**config.mk**
```make
export PLATFORM = asap7
export DESIGN_NAME = dmem_lsu_flat
export DESIGN_NICKNAME = d
export VERILOG_FILES = /design/src/rtl/dmem_lsu_if.sv /design/src/rtl/dmem_lsu.sv /design/src/flat_wrapper.sv
export SDC_FILE = /design/constraint.sdc
export NUM_CORES = 1
export LEC_CHECK = 0
export ABC_CLOCK_PERIOD_IN_PS = 234
export BUFFER_PORTS_ARGS = -buffer_cell BUFx2_ASAP7_75t_R
export CAP_MARGIN = 10
export CORE_UTILIZATION = 55
export CORNER = BC
export DETAILED_ROUTE_END_ITERATION = 8
export GPL_ROUTABILITY_DRIVEN = 0
export HOLD_SLACK_MARGIN = 15.0
export PLACE_DENSITY = 0.82
export REMOVE_ABC_BUFFERS = 1
export SYNTH_ARGS = -nofsm -noshare
export SYNTH_HDL_FRONTEND = slang
export SYNTH_SLANG_ARGS = --single-unit
```
**constraint.sdc**
```tcl
# times in ps, capacitances in fF
create_clock -name clk -period 234 [get_ports clk]
set_input_delay 0 -clock clk [delete_from_list [all_inputs] [get_ports clk]]
set_output_delay 0 -clock clk [all_outputs]
set_load 0.5 [all_outputs]
```
**src/rtl/dmem_lsu_if.sv**
```systemverilog
// Request/response handshake plus word-only data-memory bus of the load/store unit.
// slave = the LSU's view, master = execute stage and memory side.
interface dmem_lsu_if #(
    parameter int N = 32
);
    // execute-stage request / response
    logic         req_valid;
    logic         req_ready;
    logic         req_load;
    logic         req_store;
    logic [1:0]   req_size;
    logic         req_signed;
    logic [N-1:0] req_addr;
    logic [N-1:0] req_wdata;
    logic         resp_valid;
    logic [N-1:0] resp_rdata;
    logic         resp_err;

    // data memory, whole aligned words only
    logic         mem_readEn;
    logic         mem_writeEn;
    logic [N-1:0] mem_address;
    logic [N-1:0] mem_datain;
    logic [N-1:0] mem_dataout;

    modport slave (
        input  req_valid, req_load, req_store, req_size, req_signed, req_addr, req_wdata,
        input  mem_dataout,
        output req_ready, resp_valid, resp_rdata, resp_err,
        output mem_readEn, mem_writeEn, mem_address, mem_datain
    );

    modport master (
        output req_valid, req_load, req_store, req_size, req_signed, req_addr, req_wdata,
        output mem_dataout,
        input  req_ready, resp_valid, resp_rdata, resp_err,
        input  mem_readEn, mem_writeEn, mem_address, mem_datain
    );
endinterface

```
**src/rtl/dmem_lsu.sv**
```systemverilog
// Load/store unit: big-endian byte/half/word access to a word-only memory with RMW for sub-word stores.
// Optional macro DMEM_LSU_MISALIGN_TRAP_EN: misaligned half/word requests error out instead of aligning down.
module dmem_lsu #(
    parameter int N = 32
) (
    input  logic       clk,
    input  logic       rstn,
    dmem_lsu_if.slave  bus
);
    localparam logic [1:0] SZ_BYTE = 2'b00;
    localparam logic [1:0] SZ_HALF = 2'b01;
    localparam logic [1:0] SZ_WORD = 2'b10;
    localparam logic [1:0] SZ_BAD  = 2'b11;

    typedef enum logic [2:0] {
        IDLE,
        RD,
        RMW_RD,
        WR,
        RESP
    } state_t;

    state_t       state_reg;
    state_t       state_next;

    logic         load_reg;
    logic         signed_reg;
    logic         err_reg;
    logic [1:0]   size_reg;
    logic [N-1:0] addr_reg;
    logic [N-1:0] wdata_reg;
    logic [N-1:0] wbuf_reg;
    logic [N-1:0] rdata_reg;

    logic         accept;
    logic         req_err;
    logic [N-1:0] req_addr_eff;
    logic [N-1:0] mem_aligned_addr;

    logic [7:0]   lane_byte [4];
    logic [7:0]   sel_byte;
    logic [15:0]  sel_half;
    logic [N-1:0] load_ext;
    logic [N-1:0] merged_word;

    // ------------------------------------------------------------------
    // Request decode: error classification and effective address
    // ------------------------------------------------------------------
    always_comb begin
        req_addr_eff = bus.req_addr;
        req_err      = (bus.req_load == bus.req_store) || (bus.req_size == SZ_BAD);
`ifdef DMEM_LSU_MISALIGN_TRAP_EN
        if ((bus.req_size == SZ_HALF && bus.req_addr[0]) ||
            (bus.req_size == SZ_WORD && bus.req_addr[1:0] != 2'b00)) begin
            req_err = 1'b1;
        end
`else
        // misaligned accesses are quietly pulled down to their natural boundary
        if (bus.req_size == SZ_HALF) begin
            req_addr_eff[0] = 1'b0;
        end else if (bus.req_size == SZ_WORD) begin
            req_addr_eff[1:0] = 2'b00;
        end
`endif
    end

    assign mem_aligned_addr = {addr_reg[N-1:2], 2'b00};

    // ------------------------------------------------------------------
    // Lane extraction and sub-word merge; lane 0 is the most significant byte
    // ------------------------------------------------------------------
    genvar gi;
    generate
        for (gi = 0; gi < 4; gi++) begin : g_lane
            logic [7:0] half_src;
            logic       hit_byte;
            logic       hit_half;

            if (gi % 2 == 0) begin : g_hi
                assign half_src = wdata_reg[15:8];
            end else begin : g_lo
                assign half_src = wdata_reg[7:0];
            end

            assign lane_byte[gi] = bus.mem_dataout[N-1-8*gi -: 8];
            assign hit_byte      = (size_reg == SZ_BYTE) && (addr_reg[1:0] == 2'(gi));
            assign hit_half      = (size_reg == SZ_HALF) && (addr_reg[1] == 1'(gi / 2));
            assign merged_word[N-1-8*gi -: 8] = hit_byte ? wdata_reg[7:0] :
                                                hit_half ? half_src       :
                                                           lane_byte[gi];
        end
    endgenerate

    assign sel_byte = lane_byte[addr_reg[1:0]];
    assign sel_half = addr_reg[1] ? bus.mem_dataout[15:0] : bus.mem_dataout[N-1:16];

    always_comb begin
        case (size_reg)
            SZ_BYTE: load_ext = {{(N-8){signed_reg & sel_byte[7]}}, sel_byte};
            SZ_HALF: load_ext = {{(N-16){signed_reg & sel_half[15]}}, sel_half};
            default: load_ext = bus.mem_dataout;
        endcase
    end

    // ------------------------------------------------------------------
    // FSM: state register
    // ------------------------------------------------------------------
    always_ff @(posedge clk) begin
        if (!rstn) begin
            state_reg <= IDLE;
        end else begin
            state_reg <= state_next;
        end
    end

    // ------------------------------------------------------------------
    // FSM: next state and outputs
    // ------------------------------------------------------------------
    always_comb begin
        state_next      = state_reg;
        accept          = 1'b0;
        bus.req_ready   = 1'b0;
        bus.resp_valid  = 1'b0;
        bus.resp_rdata  = '0;
        bus.resp_err    = 1'b0;
        bus.mem_readEn  = 1'b0;
        bus.mem_writeEn = 1'b0;
        bus.mem_address = '0;
        bus.mem_datain  = '0;

        case (state_reg)
            IDLE: begin
                bus.req_ready = 1'b1;
                if (bus.req_valid) begin
                    accept = 1'b1;
                    if (req_err) begin
                        state_next = RESP;
                    end else if (bus.req_load) begin
                        state_next = RD;
                    end else if (bus.req_size == SZ_WORD) begin
                        state_next = WR;
                    end else begin
                        state_next = RMW_RD;
                    end
                end
            end
            RD: begin
                bus.mem_readEn  = 1'b1;
                bus.mem_address = mem_aligned_addr;
                state_next      = RESP;
            end
            RMW_RD: begin
                bus.mem_readEn  = 1'b1;
                bus.mem_address = mem_aligned_addr;
                state_next      = WR;
            end
            WR: begin
                bus.mem_writeEn = 1'b1;
                bus.mem_address = mem_aligned_addr;
                bus.mem_datain  = (size_reg == SZ_WORD) ? wdata_reg : wbuf_reg;
                state_next      = RESP;
            end
            RESP: begin
                bus.resp_valid = 1'b1;
                bus.resp_err   = err_reg;
                bus.resp_rdata = (load_reg && !err_reg) ? rdata_reg : '0;
                state_next     = IDLE;
            end
            default: begin
                state_next = IDLE;
            end
        endcase
    end

    // ------------------------------------------------------------------
    // Request capture and datapath registers
    // ------------------------------------------------------------------
    always_ff @(posedge clk) begin
        if (!rstn) begin
            load_reg   <= 1'b0;
            signed_reg <= 1'b0;
            err_reg    <= 1'b0;
            size_reg   <= 2'b00;
            addr_reg   <= '0;
            wdata_reg  <= '0;
            wbuf_reg   <= '0;
            rdata_reg  <= '0;
        end else begin
            case (state_reg)
                IDLE: begin
                    if (accept) begin
                        load_reg   <= bus.req_load;
                        signed_reg <= bus.req_signed;
                        err_reg    <= req_err;
                        size_reg   <= bus.req_size;
                        addr_reg   <= req_addr_eff;
                        wdata_reg  <= bus.req_wdata;
                        wbuf_reg   <= '0;
                        rdata_reg  <= '0;
                    end
                end
                RD: begin
                    rdata_reg <= load_ext;
                end
                RMW_RD: begin
                    wbuf_reg <= merged_word;
                end
                default: begin
                end
            endcase
        end
    end
endmodule
```
**src/flat_wrapper.sv**
```systemverilog
// flat-port wrapper written by rule: the top's interface ports become plain ports
module dmem_lsu_flat 
#(
    parameter int N = 32
)
  (clk, rstn, bus_req_valid, bus_req_load, bus_req_store, bus_req_size, bus_req_signed, bus_req_addr, bus_req_wdata, bus_mem_dataout, bus_req_ready, bus_resp_valid, bus_resp_rdata, bus_resp_err, bus_mem_readEn, bus_mem_writeEn, bus_mem_address, bus_mem_datain);
  dmem_lsu_if #(.N(N)) bus_i ();
  input  logic clk;
  input  logic rstn;
  input wire logic [$bits(bus_i.req_valid)-1:0] bus_req_valid;
  input wire logic [$bits(bus_i.req_load)-1:0] bus_req_load;
  input wire logic [$bits(bus_i.req_store)-1:0] bus_req_store;
  input wire logic [$bits(bus_i.req_size)-1:0] bus_req_size;
  input wire logic [$bits(bus_i.req_signed)-1:0] bus_req_signed;
  input wire logic [$bits(bus_i.req_addr)-1:0] bus_req_addr;
  input wire logic [$bits(bus_i.req_wdata)-1:0] bus_req_wdata;
  input wire logic [$bits(bus_i.mem_dataout)-1:0] bus_mem_dataout;
  output wire logic [$bits(bus_i.req_ready)-1:0] bus_req_ready;
  output wire logic [$bits(bus_i.resp_valid)-1:0] bus_resp_valid;
  output wire logic [$bits(bus_i.resp_rdata)-1:0] bus_resp_rdata;
  output wire logic [$bits(bus_i.resp_err)-1:0] bus_resp_err;
  output wire logic [$bits(bus_i.mem_readEn)-1:0] bus_mem_readEn;
  output wire logic [$bits(bus_i.mem_writeEn)-1:0] bus_mem_writeEn;
  output wire logic [$bits(bus_i.mem_address)-1:0] bus_mem_address;
  output wire logic [$bits(bus_i.mem_datain)-1:0] bus_mem_datain;
  assign bus_i.req_valid = bus_req_valid;
  assign bus_i.req_load = bus_req_load;
  assign bus_i.req_store = bus_req_store;
  assign bus_i.req_size = bus_req_size;
  assign bus_i.req_signed = bus_req_signed;
  assign bus_i.req_addr = bus_req_addr;
  assign bus_i.req_wdata = bus_req_wdata;
  assign bus_i.mem_dataout = bus_mem_dataout;
  assign bus_req_ready = bus_i.req_ready;
  assign bus_resp_valid = bus_i.resp_valid;
  assign bus_resp_rdata = bus_i.resp_rdata;
  assign bus_resp_err = bus_i.resp_err;
  assign bus_mem_readEn = bus_i.mem_readEn;
  assign bus_mem_writeEn = bus_i.mem_writeEn;
  assign bus_mem_address = bus_i.mem_address;
  assign bus_mem_datain = bus_i.mem_datain;
  dmem_lsu #(.N(N)) u_core (.clk(clk), .rstn(rstn), .bus(bus_i));
endmodule
```
==> summary.txt, run 1 <==
Status
  • Status: finished with violations
  • Violated checks: setup timing

Placement
  • HPWL after DPL: between 1.5 and 2 mm
  • Placed Cells: between 1000 and 1500
  • # port buffers: ~200
  • Cell Area, Placed: about 120 sq um

Clock tree
  • Worst skew pair latency: 62 ps
  • Clock-pin slew on the worst setup and hold paths: ~12 ps
  • CTS tree: done
  • # clock sinks: approximately 140
  • Clk buf depth: 2
  • Total CTS buffers: 17
  • H-Tree Depth: 4
  • Root Buffer: BUFx4

Setup path
  • FF-to-FF path depth: 7
  • Reg2Reg Launch Point: u_core.state_reg[2]
  • CP max FO: 44
  • Req. time, crit path: between 200 and 300 ps
  • CP peak stage delay: around 52 ps
  • Most common cell on crit path: BUFx2
  • CP Launch Point: u_core.state_reg[2]
  • Worst EP arrival: between 200 and 300 ps
  • Slowest-stage cell, CP: DFFHQNx2
  • CP Capture Type: flop
  • WS Path Type: flop to flop
  • CP Launch Type: flop
  • Worst path cell trace: AND3x2 -> NAND2x2 -> BUFx6f -> OR2x2 -> BUFx2 -> OA211x2 -> BUFx2

Synth
  • Sequential area share after synthesis: 36.4%
  • Most used DFF post-synth: DFFHQNx1
  • Yosys top cell area share: a little over a third
  • Synthesized area: ~110 sq um
  • Number of distinct library cells after synthesis: 30
  • Post-synthesis compound-gate area fraction: between 30% and 40%
  • Most frequent cell after synthesis: DFFHQNx1
  • Post-synth top cells: DFFHQNx1, OA211x2, NAND2x1, NOR2x1, INVx1
  • Syn Inst Count: 866
  • Adder-Cell Fraction of Synth Area: 0%
  • Avg Cell Area, Syn: around 0.13 sq um
  • Synth Register Bits: 136
  • Async SR Flop Fraction: 0%
  • Yosys top cell by area: DFFHQNx1
  • Synth top area cells: DFFHQNx1, OA211x2, NAND2x1
  • Synth warn: 1
  • Largest family of logic cells by synthesized area: compound AO/OA/AOI/OAI gates
  • Xor-xnor portion of the synthesized cell area: less than 1%
  • Simple-Gate Fraction of Synth Area: a little over a fifth

Timing
  • Endpoints failing setup: 11
  • Tcrit/Tclk final: 103%
  • Rel. slew slack: approximately 49%
  • Fmax: ~4200 MHz
  • Final slew viol count: 0
  • Worst-Margin Slew: ~160 ps
  • Tmin final: approximately 240 ps
  • Final hold violation count: 0
  • Worst Setup Slack, final: -6.16 ps
  • RSZ-0062 raised after global routing: yes
  • Clk_skew: between 3 and 4 ps

Global routing
  • Largest net degree at the start of global routing: 65
  • First-pass GRT wire length: roughly 4.7 mm
  • Overflow after GRT: 0
  • Number of global-route vias before repair: 9384
  • GRT Total Usage: approximately 14%

Floorplan
  • DIE AREA: around 260 sq um
  • Die span in y: 16.1 microns
  • Number of primary I/O pins: approximately 210
  • Core ar.: roughly 190 sq um
  • Initial Util: between 50% and 60%
  • Site row count: 51
  • Die width: between 15 and 20 microns

Hold path
  • Worst Hold Path Cells: 7
  • Hold crit path type: input pin to flop
  • HP Start: bus_mem_dataout[28]

Routing
  • Drt first pass iters: 4
  • M2 wire length: ~1.2 mm
  • Vias: around 12000
  • M3 routed WL: about 2.0 mm
  • DRT Wirelength: approximately 3.9 mm
  • Avg Vias per Cell: around 7.2
  • Drt drc: 0
  • M4 WL: about 580 microns
  • Wire length per cell: roughly 2.4 microns
  • DRT iter0 DRCs: ~320
  • DRT antenna net count: 0

Cells and area
  • Finished Cell Area: 165 sq um
  • Multi-input logic area: approximately 60 sq um
  • FILL cells: ~690
  • Fin nets: ~1600
  • Register Area: 39.7 sq um
  • Inserted Diodes: 0
  • Post-Layout Cell Count: between 1500 and 2000
  • Layout cell share with drive strength beyond 1: between 60 and 70%
  • Area Overhead vs Synth: 51.8%
  • Core Util, Final: between 80% and 90%

Power and ir drop
  • P per Cell Area: ~17000 nW/um^2
  • Leakage power: roughly 110 nW
  • Max IR drop VDD: 0.00741 V

Flow run
  • Max-Cap Viols: 0
==> layer usage <==
layer / GRT usage, % / vias up / share of wire [%]
M7: 0 / - / 0
M6: 0 / 0 / 0
M5: 4.24 / 0 / 3.5
M4: 5.87 / 151 / 15
M3: 27.8 / 1201 / 51
M2: 30.3 / 6117 / 30
M1: - / 4338 / -
==> cells in the final DEF (no fill, tap or decap), types with 7 or more instances in the layout <==
cell type,synthesis,routed
OA21x2,45,45
OR4x1,9,9
AO21x1,39,39
OAI22x1,33,33
BUFx10,0,16
OR3x1,10,10
OR2x2,37,37
DFFHQNx1,136,131
BUFx3,9,20
NOR2x1,79,79
NAND2x1,79,75
BUFx6f,3,17
BUFx2,65,674
INVx1,78,76
AO22x1,25,25
AO221x1,8,8
OA211x2,135,135
OAI21x1,11,11
AO222x2,7,7
AND2x2,26,26
AND3x1,18,16
==> worst max-delay path, delay by kind of cell, from the launching register on <==
kind / cells / cell delay (ps)
buffers and inverters: 3 / 46
flip-flops: 1 / 52
AND/OR/NAND/NOR: 3 / 79
AO/OA/AOI/OAI: 1 / 25
==> report_power, final <==
group	internal, W	total (W)	leakage (nW)	switching, W
logic	0.000446	0.000837	80.2	0.000390
registers	0.000970	0.00103	22.4	0.0000586
clock network	0.000591	0.000986	5.06	0.000394
==> worst paths after layout <==
path / to / slack [ps]
max reg2reg: u_core.wdata_reg[10] / -6
min reg2reg: u_core.wbuf_reg[8] / 37
min: u_core.rdata_reg[4] / 17
max: u_core.wdata_reg[10] / -6
==> stage by stage <==
stage | hold WS (ps) | setup WS (ps) | total power [W] | setup TNS [ps]
finish | 16.8 | -6.16 | 0.00285 | -50.9
global route | 15.9 | -5.48 | 0.00289 | -123
CTS | -30.4 | 0.590 | 0.00269 | 0
detailed placement | 22.5 | 27.2 | 0.00162 | 0
global placement | 22.3 | 29.5 | 0.00162 | 0
floorplan | -0.538 | -138 | 0.00149 | -9493
==> kinds of logic (layout without fill, tap and decap cells) <==
logic type                after synthesis  in the layout
and+or+nand+nor                       262            262
AOI/OAI and AO/OA                     306            306
DFF                                   136            136
buffers and inverters                 159            822
other                                   1              2
xor gates and xnor gates                2              2
==> area by class of cell <==
type                    instances  area share, %
inverters                      79           2.14
clock buffers                  25           2.97
tie cells                       2         0.0530
flip-flops and latches        136           24.1
clock inverters                 7          0.371
multi-input cells             570           36.2
well taps                     102           1.80
repair buffers                711           32.5
==> what timing repair did <==
item / in CTS / in global routing
endpoints found under the setup margin: 32 / 80
hold buffers: 233 / 238
gates resized for setup: 12 / 11
setup buffers: 2 / 4
endpoints found under the hold margin: 136 / 106
No activity file was read; power rests on OpenSTA's default activity.
==> run 2: changes to the inputs <==
--- a/config.mk
+++ b/config.mk
@@ -10,11 +10,13 @@
 export CAP_MARGIN = 10
 export CORE_UTILIZATION = 55
 export CORNER = BC
+export CTS_BUF_LIST = BUFx8_ASAP7_75t_R BUFx16f_ASAP7_75t_R
 export DETAILED_ROUTE_END_ITERATION = 8
 export GPL_ROUTABILITY_DRIVEN = 0
 export HOLD_SLACK_MARGIN = 15.0
 export PLACE_DENSITY = 0.82
 export REMOVE_ABC_BUFFERS = 1
+export SLEW_MARGIN = 40
 export SYNTH_ARGS = -nofsm -noshare
 export SYNTH_HDL_FRONTEND = slang
 export SYNTH_SLANG_ARGS = --single-unit
==> summary.txt, run 2 (synthesis gave the netlist of run 1 again) <==
Clock tree
  • H-Tree Depth: 4 (unchanged)
  • Worst skew pair latency: 60 ps (-2 ps)
  • # clock sinks: 136 (unchanged)
  • Clock-pin slew on the worst setup and hold paths: 10 ps (-2 ps)
  • CTS tree: done
  • Root Buffer: BUFx8
  • Clk buf depth: 2 (unchanged)
  • Total CTS buffers: 17 (unchanged)

Power and ir drop
  • NetSw: 0.000889 W (+5.4%)
  • Switching part of the total: 28.2% (-1.4 points)
  • Leakage power: 108 nW (+0.76%)
  • Clock power share: 40.8% (+6.2 points)
  • Reg power frac: 32.7% (-3.4 points)
  • Max IR drop VDD: 0.00952 V (+28%)
  • P per Cell Area: 19100 nW/um^2 (+11%)
  • Cell internal pwr: 0.00226 W (+13%)
  • Share of total power in combinational logic: 26.5% (-2.9 points)
  • Total Power: 0.00315 W (+10%)

Cells and area
  • Finished Cell Area: 165 sq um (about the same)
  • FILL cells: 662 (-3.9%)
  • Inserted Diodes: 0 (unchanged)
  • Layout cell share with drive strength beyond 1: 65.3% (-0.87 points)
  • Area Overhead vs Synth: 51.6% (about the same)
  • Most frequent cells in the layout: BUFx2, OA211x2, DFFHQNx1, NOR2x1, INVx1
  • Commonest non-fill, non-tap cell in the layout: BUFx2
  • Fin nets: 1594 (-1.7%)
  • Core Util, Final: 85.4% (about the same)

Global routing
  • Number of global-route vias before repair: 9348 (-0.38%)
  • Largest net degree at the start of global routing: 65 (unchanged)
  • GRT Total Usage: 13.8% (-0.15 points)
  • Overflow after GRT: 0 (unchanged)
  • First-pass GRT wire length: 4.64 mm (-0.71%)

Setup path
  • WS Path Type: flop to output pin
  • CP delay by family, top: flip-flops
  • Req. time, crit path: 234 ps (-56 ps)
  • CP peak stage delay: 55 ps (+3 ps)
  • Worst path cell trace: INVx5 -> NAND2x2 -> BUFx12f -> OA211x2 -> BUFx2
  • CP Buf/Inv Count: 3 (unchanged)
  • Worst EP arrival: 245 ps (-51 ps)
  • CP max FO: 64 (+45%)
  • Slowest-stage cell, CP: DFFHQNx2
  • CP Capture Type: output pin
  • CP Launch Type: flop

Routing
  • Vias: 11600 (-1.6%)
  • M2 wire length: 1.10 mm (-4.7%)
  • Drt drc: 0 (unchanged)
  • Drt first pass iters: 5 (+1)
  • DRT Wirelength: 3.74 mm (-2.9%)
  • Avg Vias per Cell: 7.24 (about the same)
  • DRT iter0 DRCs: 382 (+19%)
  • M3 routed WL: 1.92 mm (-2.9%)
  • Wire length per cell: 2.33 microns (-1.2%)
  • M4 WL: 576 microns (-0.86%)
  • DRT antenna net count: 0 (unchanged)

Flow run
  • Max-Cap Viols: 0 (unchanged)

Timing
  • Rel. slew slack: 50.4% (+1.4 points)
  • Final slew viol count: 0 (unchanged)
  • Final hold violation count: 0 (unchanged)
  • Worst Setup Slack, final: -10.7 ps (-4.51 ps)
  • Tmin final: 245 ps (+4.51 ps)
  • Tcrit/Tclk final: 105% (+1.9 points)
  • Clk_skew: 4.81 ps (+1.41 ps)
  • Fmax: 4090 MHz (-1.8%)
  • Worst-Margin Slew: 159 ps (-4.60 ps)
  • Endpoints failing setup: 19 (+8)

Floorplan
  • DIE AREA: 258 sq um (unchanged)
  • Core ar.: 193 sq um (unchanged)
  • Site row count: 51 (unchanged)
  • Initial Util: 56.3% (unchanged)
  • Die width: 16.1 microns (unchanged)
  • Number of primary I/O pins: 205 (unchanged)
  • Die span in y: 16.1 microns (unchanged)

Status
  • Status: finished with violations
  • Violated checks: setup timing

Placement
  • HPWL after DPL: 1.94 mm (unchanged)
  • # port buffers: 202 (unchanged)
  • Pre-CTS setup slack: 27.2 ps (unchanged)
  • Cell Area, Placed: 124 sq um (unchanged)

Hold path
  • Hold crit path type: input pin to flop
[run 2: cell types whose count changed in the layout (fill, tap and decap cells not counted), moves of 5 or more]
cell and change:
BUFx16f +17, BUFx10 -16, BUFx3 +7, BUFx2 -34, BUFx8 +6, BUFx4f -5
[run 2: tightest hold or removal path: stages]
cell    delay, ps
BUFx2          10
BUFx2          14
BUFx2          15
AND2x2         15
OA21x2         15
OA21x2         15
[run 2: timing repair]
item / 4_1_cts / 5_1_grt
endpoints found under the hold margin: 136 / 105
setup endpoints to repair: 32 / 56
gates resized for setup: 10 / 9
hold buffers: 232 / 206
setup buffers: 1 / 11
[run 2: stage by stage]
step	cells	setup TNS, ps	hold WS, ps
6_report	1605	-125	15.2
2_1_floorplan	787	-9493	-0.538
3_3_place_gp	1123	0	22.3
5_1_grt	1605	-99.7	15.0
4_1_cts	1388	0	-25.7
3_5_place_dp	1123	0	22.5
[run 2: final timing paths]
| path | cells after the start | slack (ps) | from | end |
|---|---|---|---|---|
| min | 6 | 15 | bus_mem_dataout[18] | u_core.wbuf_reg[18] |
| max reg2reg | 7 | 1 | u_core.state_reg[2] | u_core.wdata_reg[9] |
| min reg2reg | 1 | 38 | u_core.wbuf_reg[8] | u_core.wbuf_reg[8] |
| max | 5 | -11 | u_core.size_reg[1] | bus_mem_datain[14] |
[run 2: power by group through the flow]
stage / logic (W) / clock network (W) / registers (W)
after floorplan: 0.000444 / 0 / 0.00105
after global placement: 0.000571 / 0 / 0.00105
after detailed placement: 0.000575 / 0 / 0.00105
after CTS: 0.000693 / 0.00127 / 0.00103
after global routing: 0.000855 / 0.00131 / 0.00103
final: 0.000834 / 0.00129 / 0.00103
[run 2: layer usage]
metal | GRT usage, % | up-vias | part of all wire (%)
M7 | 0 | - | 0
M6 | 0 | 0 | 0
M5 | 3.67 | 0 | 3.7
M4 | 5.72 | 179 | 15
M3 | 27.7 | 1143 | 51
M2 | 30.1 | 6012 | 29
M1 | - | 4284 | -
[run 2: cell type report]
type / instances / area, sq um / share of cell area, %
clock buffers: 24 / 6.82 / 4.13
clock inverters: 8 / 0.656 / 0.398
inverters: 79 / 3.53 / 2.14
multi-input cells: 570 / 59.6 / 36.1
flip-flops and latches: 136 / 39.7 / 24.1
well taps: 102 / 2.97 / 1.80
tie cells: 2 / 0.0875 / 0.0530
repair buffers: 684 / 51.6 / 31.3
==> run 3: changes to the inputs <==
--- a/config.mk
+++ b/config.mk
@@ -8,13 +8,15 @@
 export ABC_CLOCK_PERIOD_IN_PS = 234
 export BUFFER_PORTS_ARGS = -buffer_cell BUFx2_ASAP7_75t_R
 export CAP_MARGIN = 10
-export CORE_UTILIZATION = 55
+export CELL_PAD_IN_SITES_DETAIL_PLACEMENT = 2
+export CELL_PAD_IN_SITES_GLOBAL_PLACEMENT = 2
+export CORE_UTILIZATION = 34
 export CORNER = BC
 export CTS_BUF_LIST = BUFx8_ASAP7_75t_R BUFx16f_ASAP7_75t_R
 export DETAILED_ROUTE_END_ITERATION = 8
 export GPL_ROUTABILITY_DRIVEN = 0
 export HOLD_SLACK_MARGIN = 15.0
-export PLACE_DENSITY = 0.82
+export PLACE_DENSITY_LB_ADDON = 0.1
 export REMOVE_ABC_BUFFERS = 1
 export SLEW_MARGIN = 40
 export SYNTH_ARGS = -nofsm -noshare
==> constraint.sdc (replaced) <==
# times in ps, capacitances in fF
create_clock -name clk -period 234 [get_ports clk]
set_input_delay 11.7 -clock clk [delete_from_list [all_inputs] [get_ports clk]]
set_output_delay 11.7 -clock clk [all_outputs]
set_load 0.5 [all_outputs]
==> summary.txt, run 3 (synthesis gave the netlist of run 1 again) <==
Power and ir drop
  • Reg power frac: 32.8% (about the same)
  • Max IR drop VDD: 0.00779 V (-18%)
  • Cell internal pwr: 0.00223 W (-1.5%)
  • Switching part of the total: 28.7% (+0.49 points)
  • Share of total power in combinational logic: 24.9% (-1.6 points)
  • P per Cell Area: 19700 nW/um^2 (+3.1%)
  • Total Power: 0.00312 W (-0.85%)
  • Clock power share: 42.2% (+1.4 points)
  • Leakage power: 104 nW (-4.3%)
  • NetSw: 0.000896 W (+0.88%)

Floorplan
  • Initial Util: 34.8% (-21 points)
  • DIE AREA: 396 sq um (+53%)
  • Die span in y: 19.9 microns (+24%)
  • Core ar.: 313 sq um (+62%)
  • Number of primary I/O pins: 205 (unchanged)
  • Site row count: 65 (+27%)
  • Die width: 19.9 microns (+24%)

Timing
  • Tcrit/Tclk final: 108% (+3.7 points)
  • Endpoints failing setup: 20 (+1)
  • Worst-Margin Slew: 102 ps (-56.4 ps)
  • Rel. slew slack: 68.0% (+18 points)
  • Worst Setup Slack, final: -19.4 ps (-8.69 ps)
  • Clk_skew: 6.93 ps (+2.12 ps)
  • Final slew viol count: 0 (unchanged)
  • Tmin final: 253 ps (+8.69 ps)
  • RSZ-0062 raised after global routing: yes
  • Fmax: 3950 MHz (-3.4%)
  • Final hold violation count: 0 (unchanged)

Global routing
  • Largest net degree at the start of global routing: 50 (-23%)
  • Overflow after GRT: 0 (unchanged)
  • Number of global-route vias before repair: 10100 (+8.2%)
  • GRT Total Usage: 11.7% (-2.1 points)
  • First-pass GRT wire length: 5.64 mm (+22%)

Cells and area
  • Commonest non-fill, non-tap cell in the layout: BUFx2
  • Core Util, Final: 50.7% (-35 points)
  • Most frequent cells in the layout: BUFx2, OA211x2, DFFHQNx1, NOR2x1, NAND2x1
  • Inserted Diodes: 0 (unchanged)
  • Fin nets: 1496 (-6.1%)
  • Register Area: 39.7 sq um (unchanged)
  • Area Overhead vs Synth: 45.8%
  • FILL cells: 2273 (+240%)
  • Multi-input logic area: 59.4 sq um (-0.32%)
  • Layout cell share with drive strength beyond 1: 62.7% (-2.5 points)

Status
  • Violated checks: setup timing
  • Status: finished with violations

Routing
  • DRT antenna net count: 0 (unchanged)
  • DRT iter0 DRCs: 235 (-38%)
  • Avg Vias per Cell: 6.99 (-3.4%)
  • Wire length per cell: 2.68 microns (+15%)
  • DRT Wirelength: 4.11 mm (+9.9%)
  • Vias: 10700 (-7.7%)
  • Drt first pass iters: 4 (-1)
  • Drt drc: 0 (unchanged)

Clock tree
  • Root Buffer: BUFx8
  • Worst skew pair latency: 63 ps (+3 ps)
  • Clock-pin slew on the worst setup and hold paths: 10 ps (about the same)
  • Total CTS buffers: 17 (unchanged)
  • H-Tree Depth: 4 (unchanged)
  • # clock sinks: 136 (unchanged)
  • CTS tree: done
  • Clk buf depth: 2 (unchanged)

Hold path
  • Worst Hold Path Cells: 5 (-1)
  • Hold endpoint: u_core.wbuf_reg[23]
  • HP Start: bus_mem_dataout[23]
  • Hold crit path type: input pin to flop

Setup path
  • FF-to-FF path depth: 7 (unchanged)
  • CP Launch Type: flop
  • Slowest-stage cell, CP: OA211x2
  • WS Path Type: flop to output pin
  • CP Capture Type: output pin
  • Req. time, crit path: 222 ps (-12 ps)
  • CP max FO: 33 (-48%)
  • CP peak stage delay: 50 ps (-5 ps)
  • Worst path cell trace: INVx1 -> AND3x1 -> BUFx6f -> OA211x2 -> BUFx2
  • Capture point of the worst reg-to-reg path: u_core.wdata_reg[25]
  • Reg-to-reg slack, setup: 11 ps (+10 ps)
  • CP delay by family, top: compound AO/OA/AOI/OAI gates
  • Worst EP arrival: 242 ps (-3 ps)
  • CP Buf/Inv Count: 3 (unchanged)
  • Reg2Reg Launch Point: u_core.state_reg[0]

Flow run
  • Max-Cap Viols: 0 (unchanged)

Placement
  • HPWL after DPL: 2.38 mm (+23%)
  • # port buffers: 202 (unchanged)
run 3: power by group through the flow:
| stage | Combinational [W] | Sequential (W) | Clock (W) |
|---|---|---|---|
| finish | 0.000778 | 0.00103 | 0.00132 |
| global route | 0.000810 | 0.00103 | 0.00136 |
| CTS | 0.000710 | 0.00102 | 0.00133 |
| detailed placement | 0.000585 | 0.00105 | 0 |
| global placement | 0.000585 | 0.00105 | 0 |
| floorplan | 0.000444 | 0.00105 | 0 |
run 3: worst max-delay path by stage:
| stage | from | to | cells after the start |
|---|---|---|---|
| after CTS | u_core.state_reg[2] | bus_resp_rdata[1] | 5 |
| final | u_core.state_reg[1] | bus_mem_datain[4] | 5 |
| after global routing | u_core.state_reg[1] | bus_mem_datain[4] | 5 |
| after floorplan | u_core.state_reg[2] | u_core.err_reg | 4 |
| after detailed placement | u_core.state_reg[2] | u_core.wdata_reg[13] | 5 |
| after global placement | u_core.state_reg[2] | u_core.wdata_reg[13] | 5 |
run 3: cell type report:
| cell class | count | share of cell area (%) |
|---|---|---|
| clock buffers | 22 | 4.26 |
| clock inverters | 9 | 0.662 |
| tie cells | 2 | 0.0551 |
| repair buffers | 586 | 27.9 |
| flip-flops and latches | 136 | 25.0 |
| inverters | 79 | 2.21 |
| well taps | 130 | 2.39 |
| multi-input cells | 570 | 37.5 |
run 3: through the flow:
| stage | area (sq um) | TNS, ps | setup slack, ps | hold WS [ps] | std cells |
|---|---|---|---|---|---|
| 2_1_floorplan | 103 | -9867 | -138 | 11.2 | 787 |
| 3_3_place_gp | 125 | 0 | 25.0 | 34.1 | 1153 |
| 3_5_place_dp | 125 | 0 | 21.7 | 34.2 | 1153 |
| 4_1_cts | 151 | 0 | 0.661 | -11.3 | 1429 |
| 5_1_grt | 159 | -422 | -22.4 | 14.9 | 1534 |
| 6_report | 159 | -214 | -19.4 | 15.4 | 1534 |
run 3: what timing repair did:
| item | CTS | global route |
|---|---|---|
| setup buffers | 6 | 9 |
| endpoints found under the hold margin | 136 | 83 |
| pin swaps | 1 | 10 |
| setup endpoints to repair | 62 | 77 |
| hold buffers | 239 | 96 |
| resized for setup | 16 | 7 |
run 3: worst reg2reg max path, stage delays in order (launching register included):
cell and delay, ps:
DFFHQNx2 46, BUFx3 18, AND3x1 36, NAND2x2 16
BUFx3 29, OR2x2 35, BUFx2 13, OA211x2 24
run 3: metal layers:
layer | vias to the layer above | routed length (microns) | share of wire (%) | track usage [%]
M1 | 4087 | - | - | -
M2 | 5944 | 1550 | 38 | 25.2
M3 | 576 | 2110 | 51 | 24.6
M4 | 120 | 345 | 8.4 | 4.08
M5 | 0 | 110 | 2.7 | 2.51
M6 | 0 | 0 | 0 | 0
M7 | - | 0 | 0 | 0
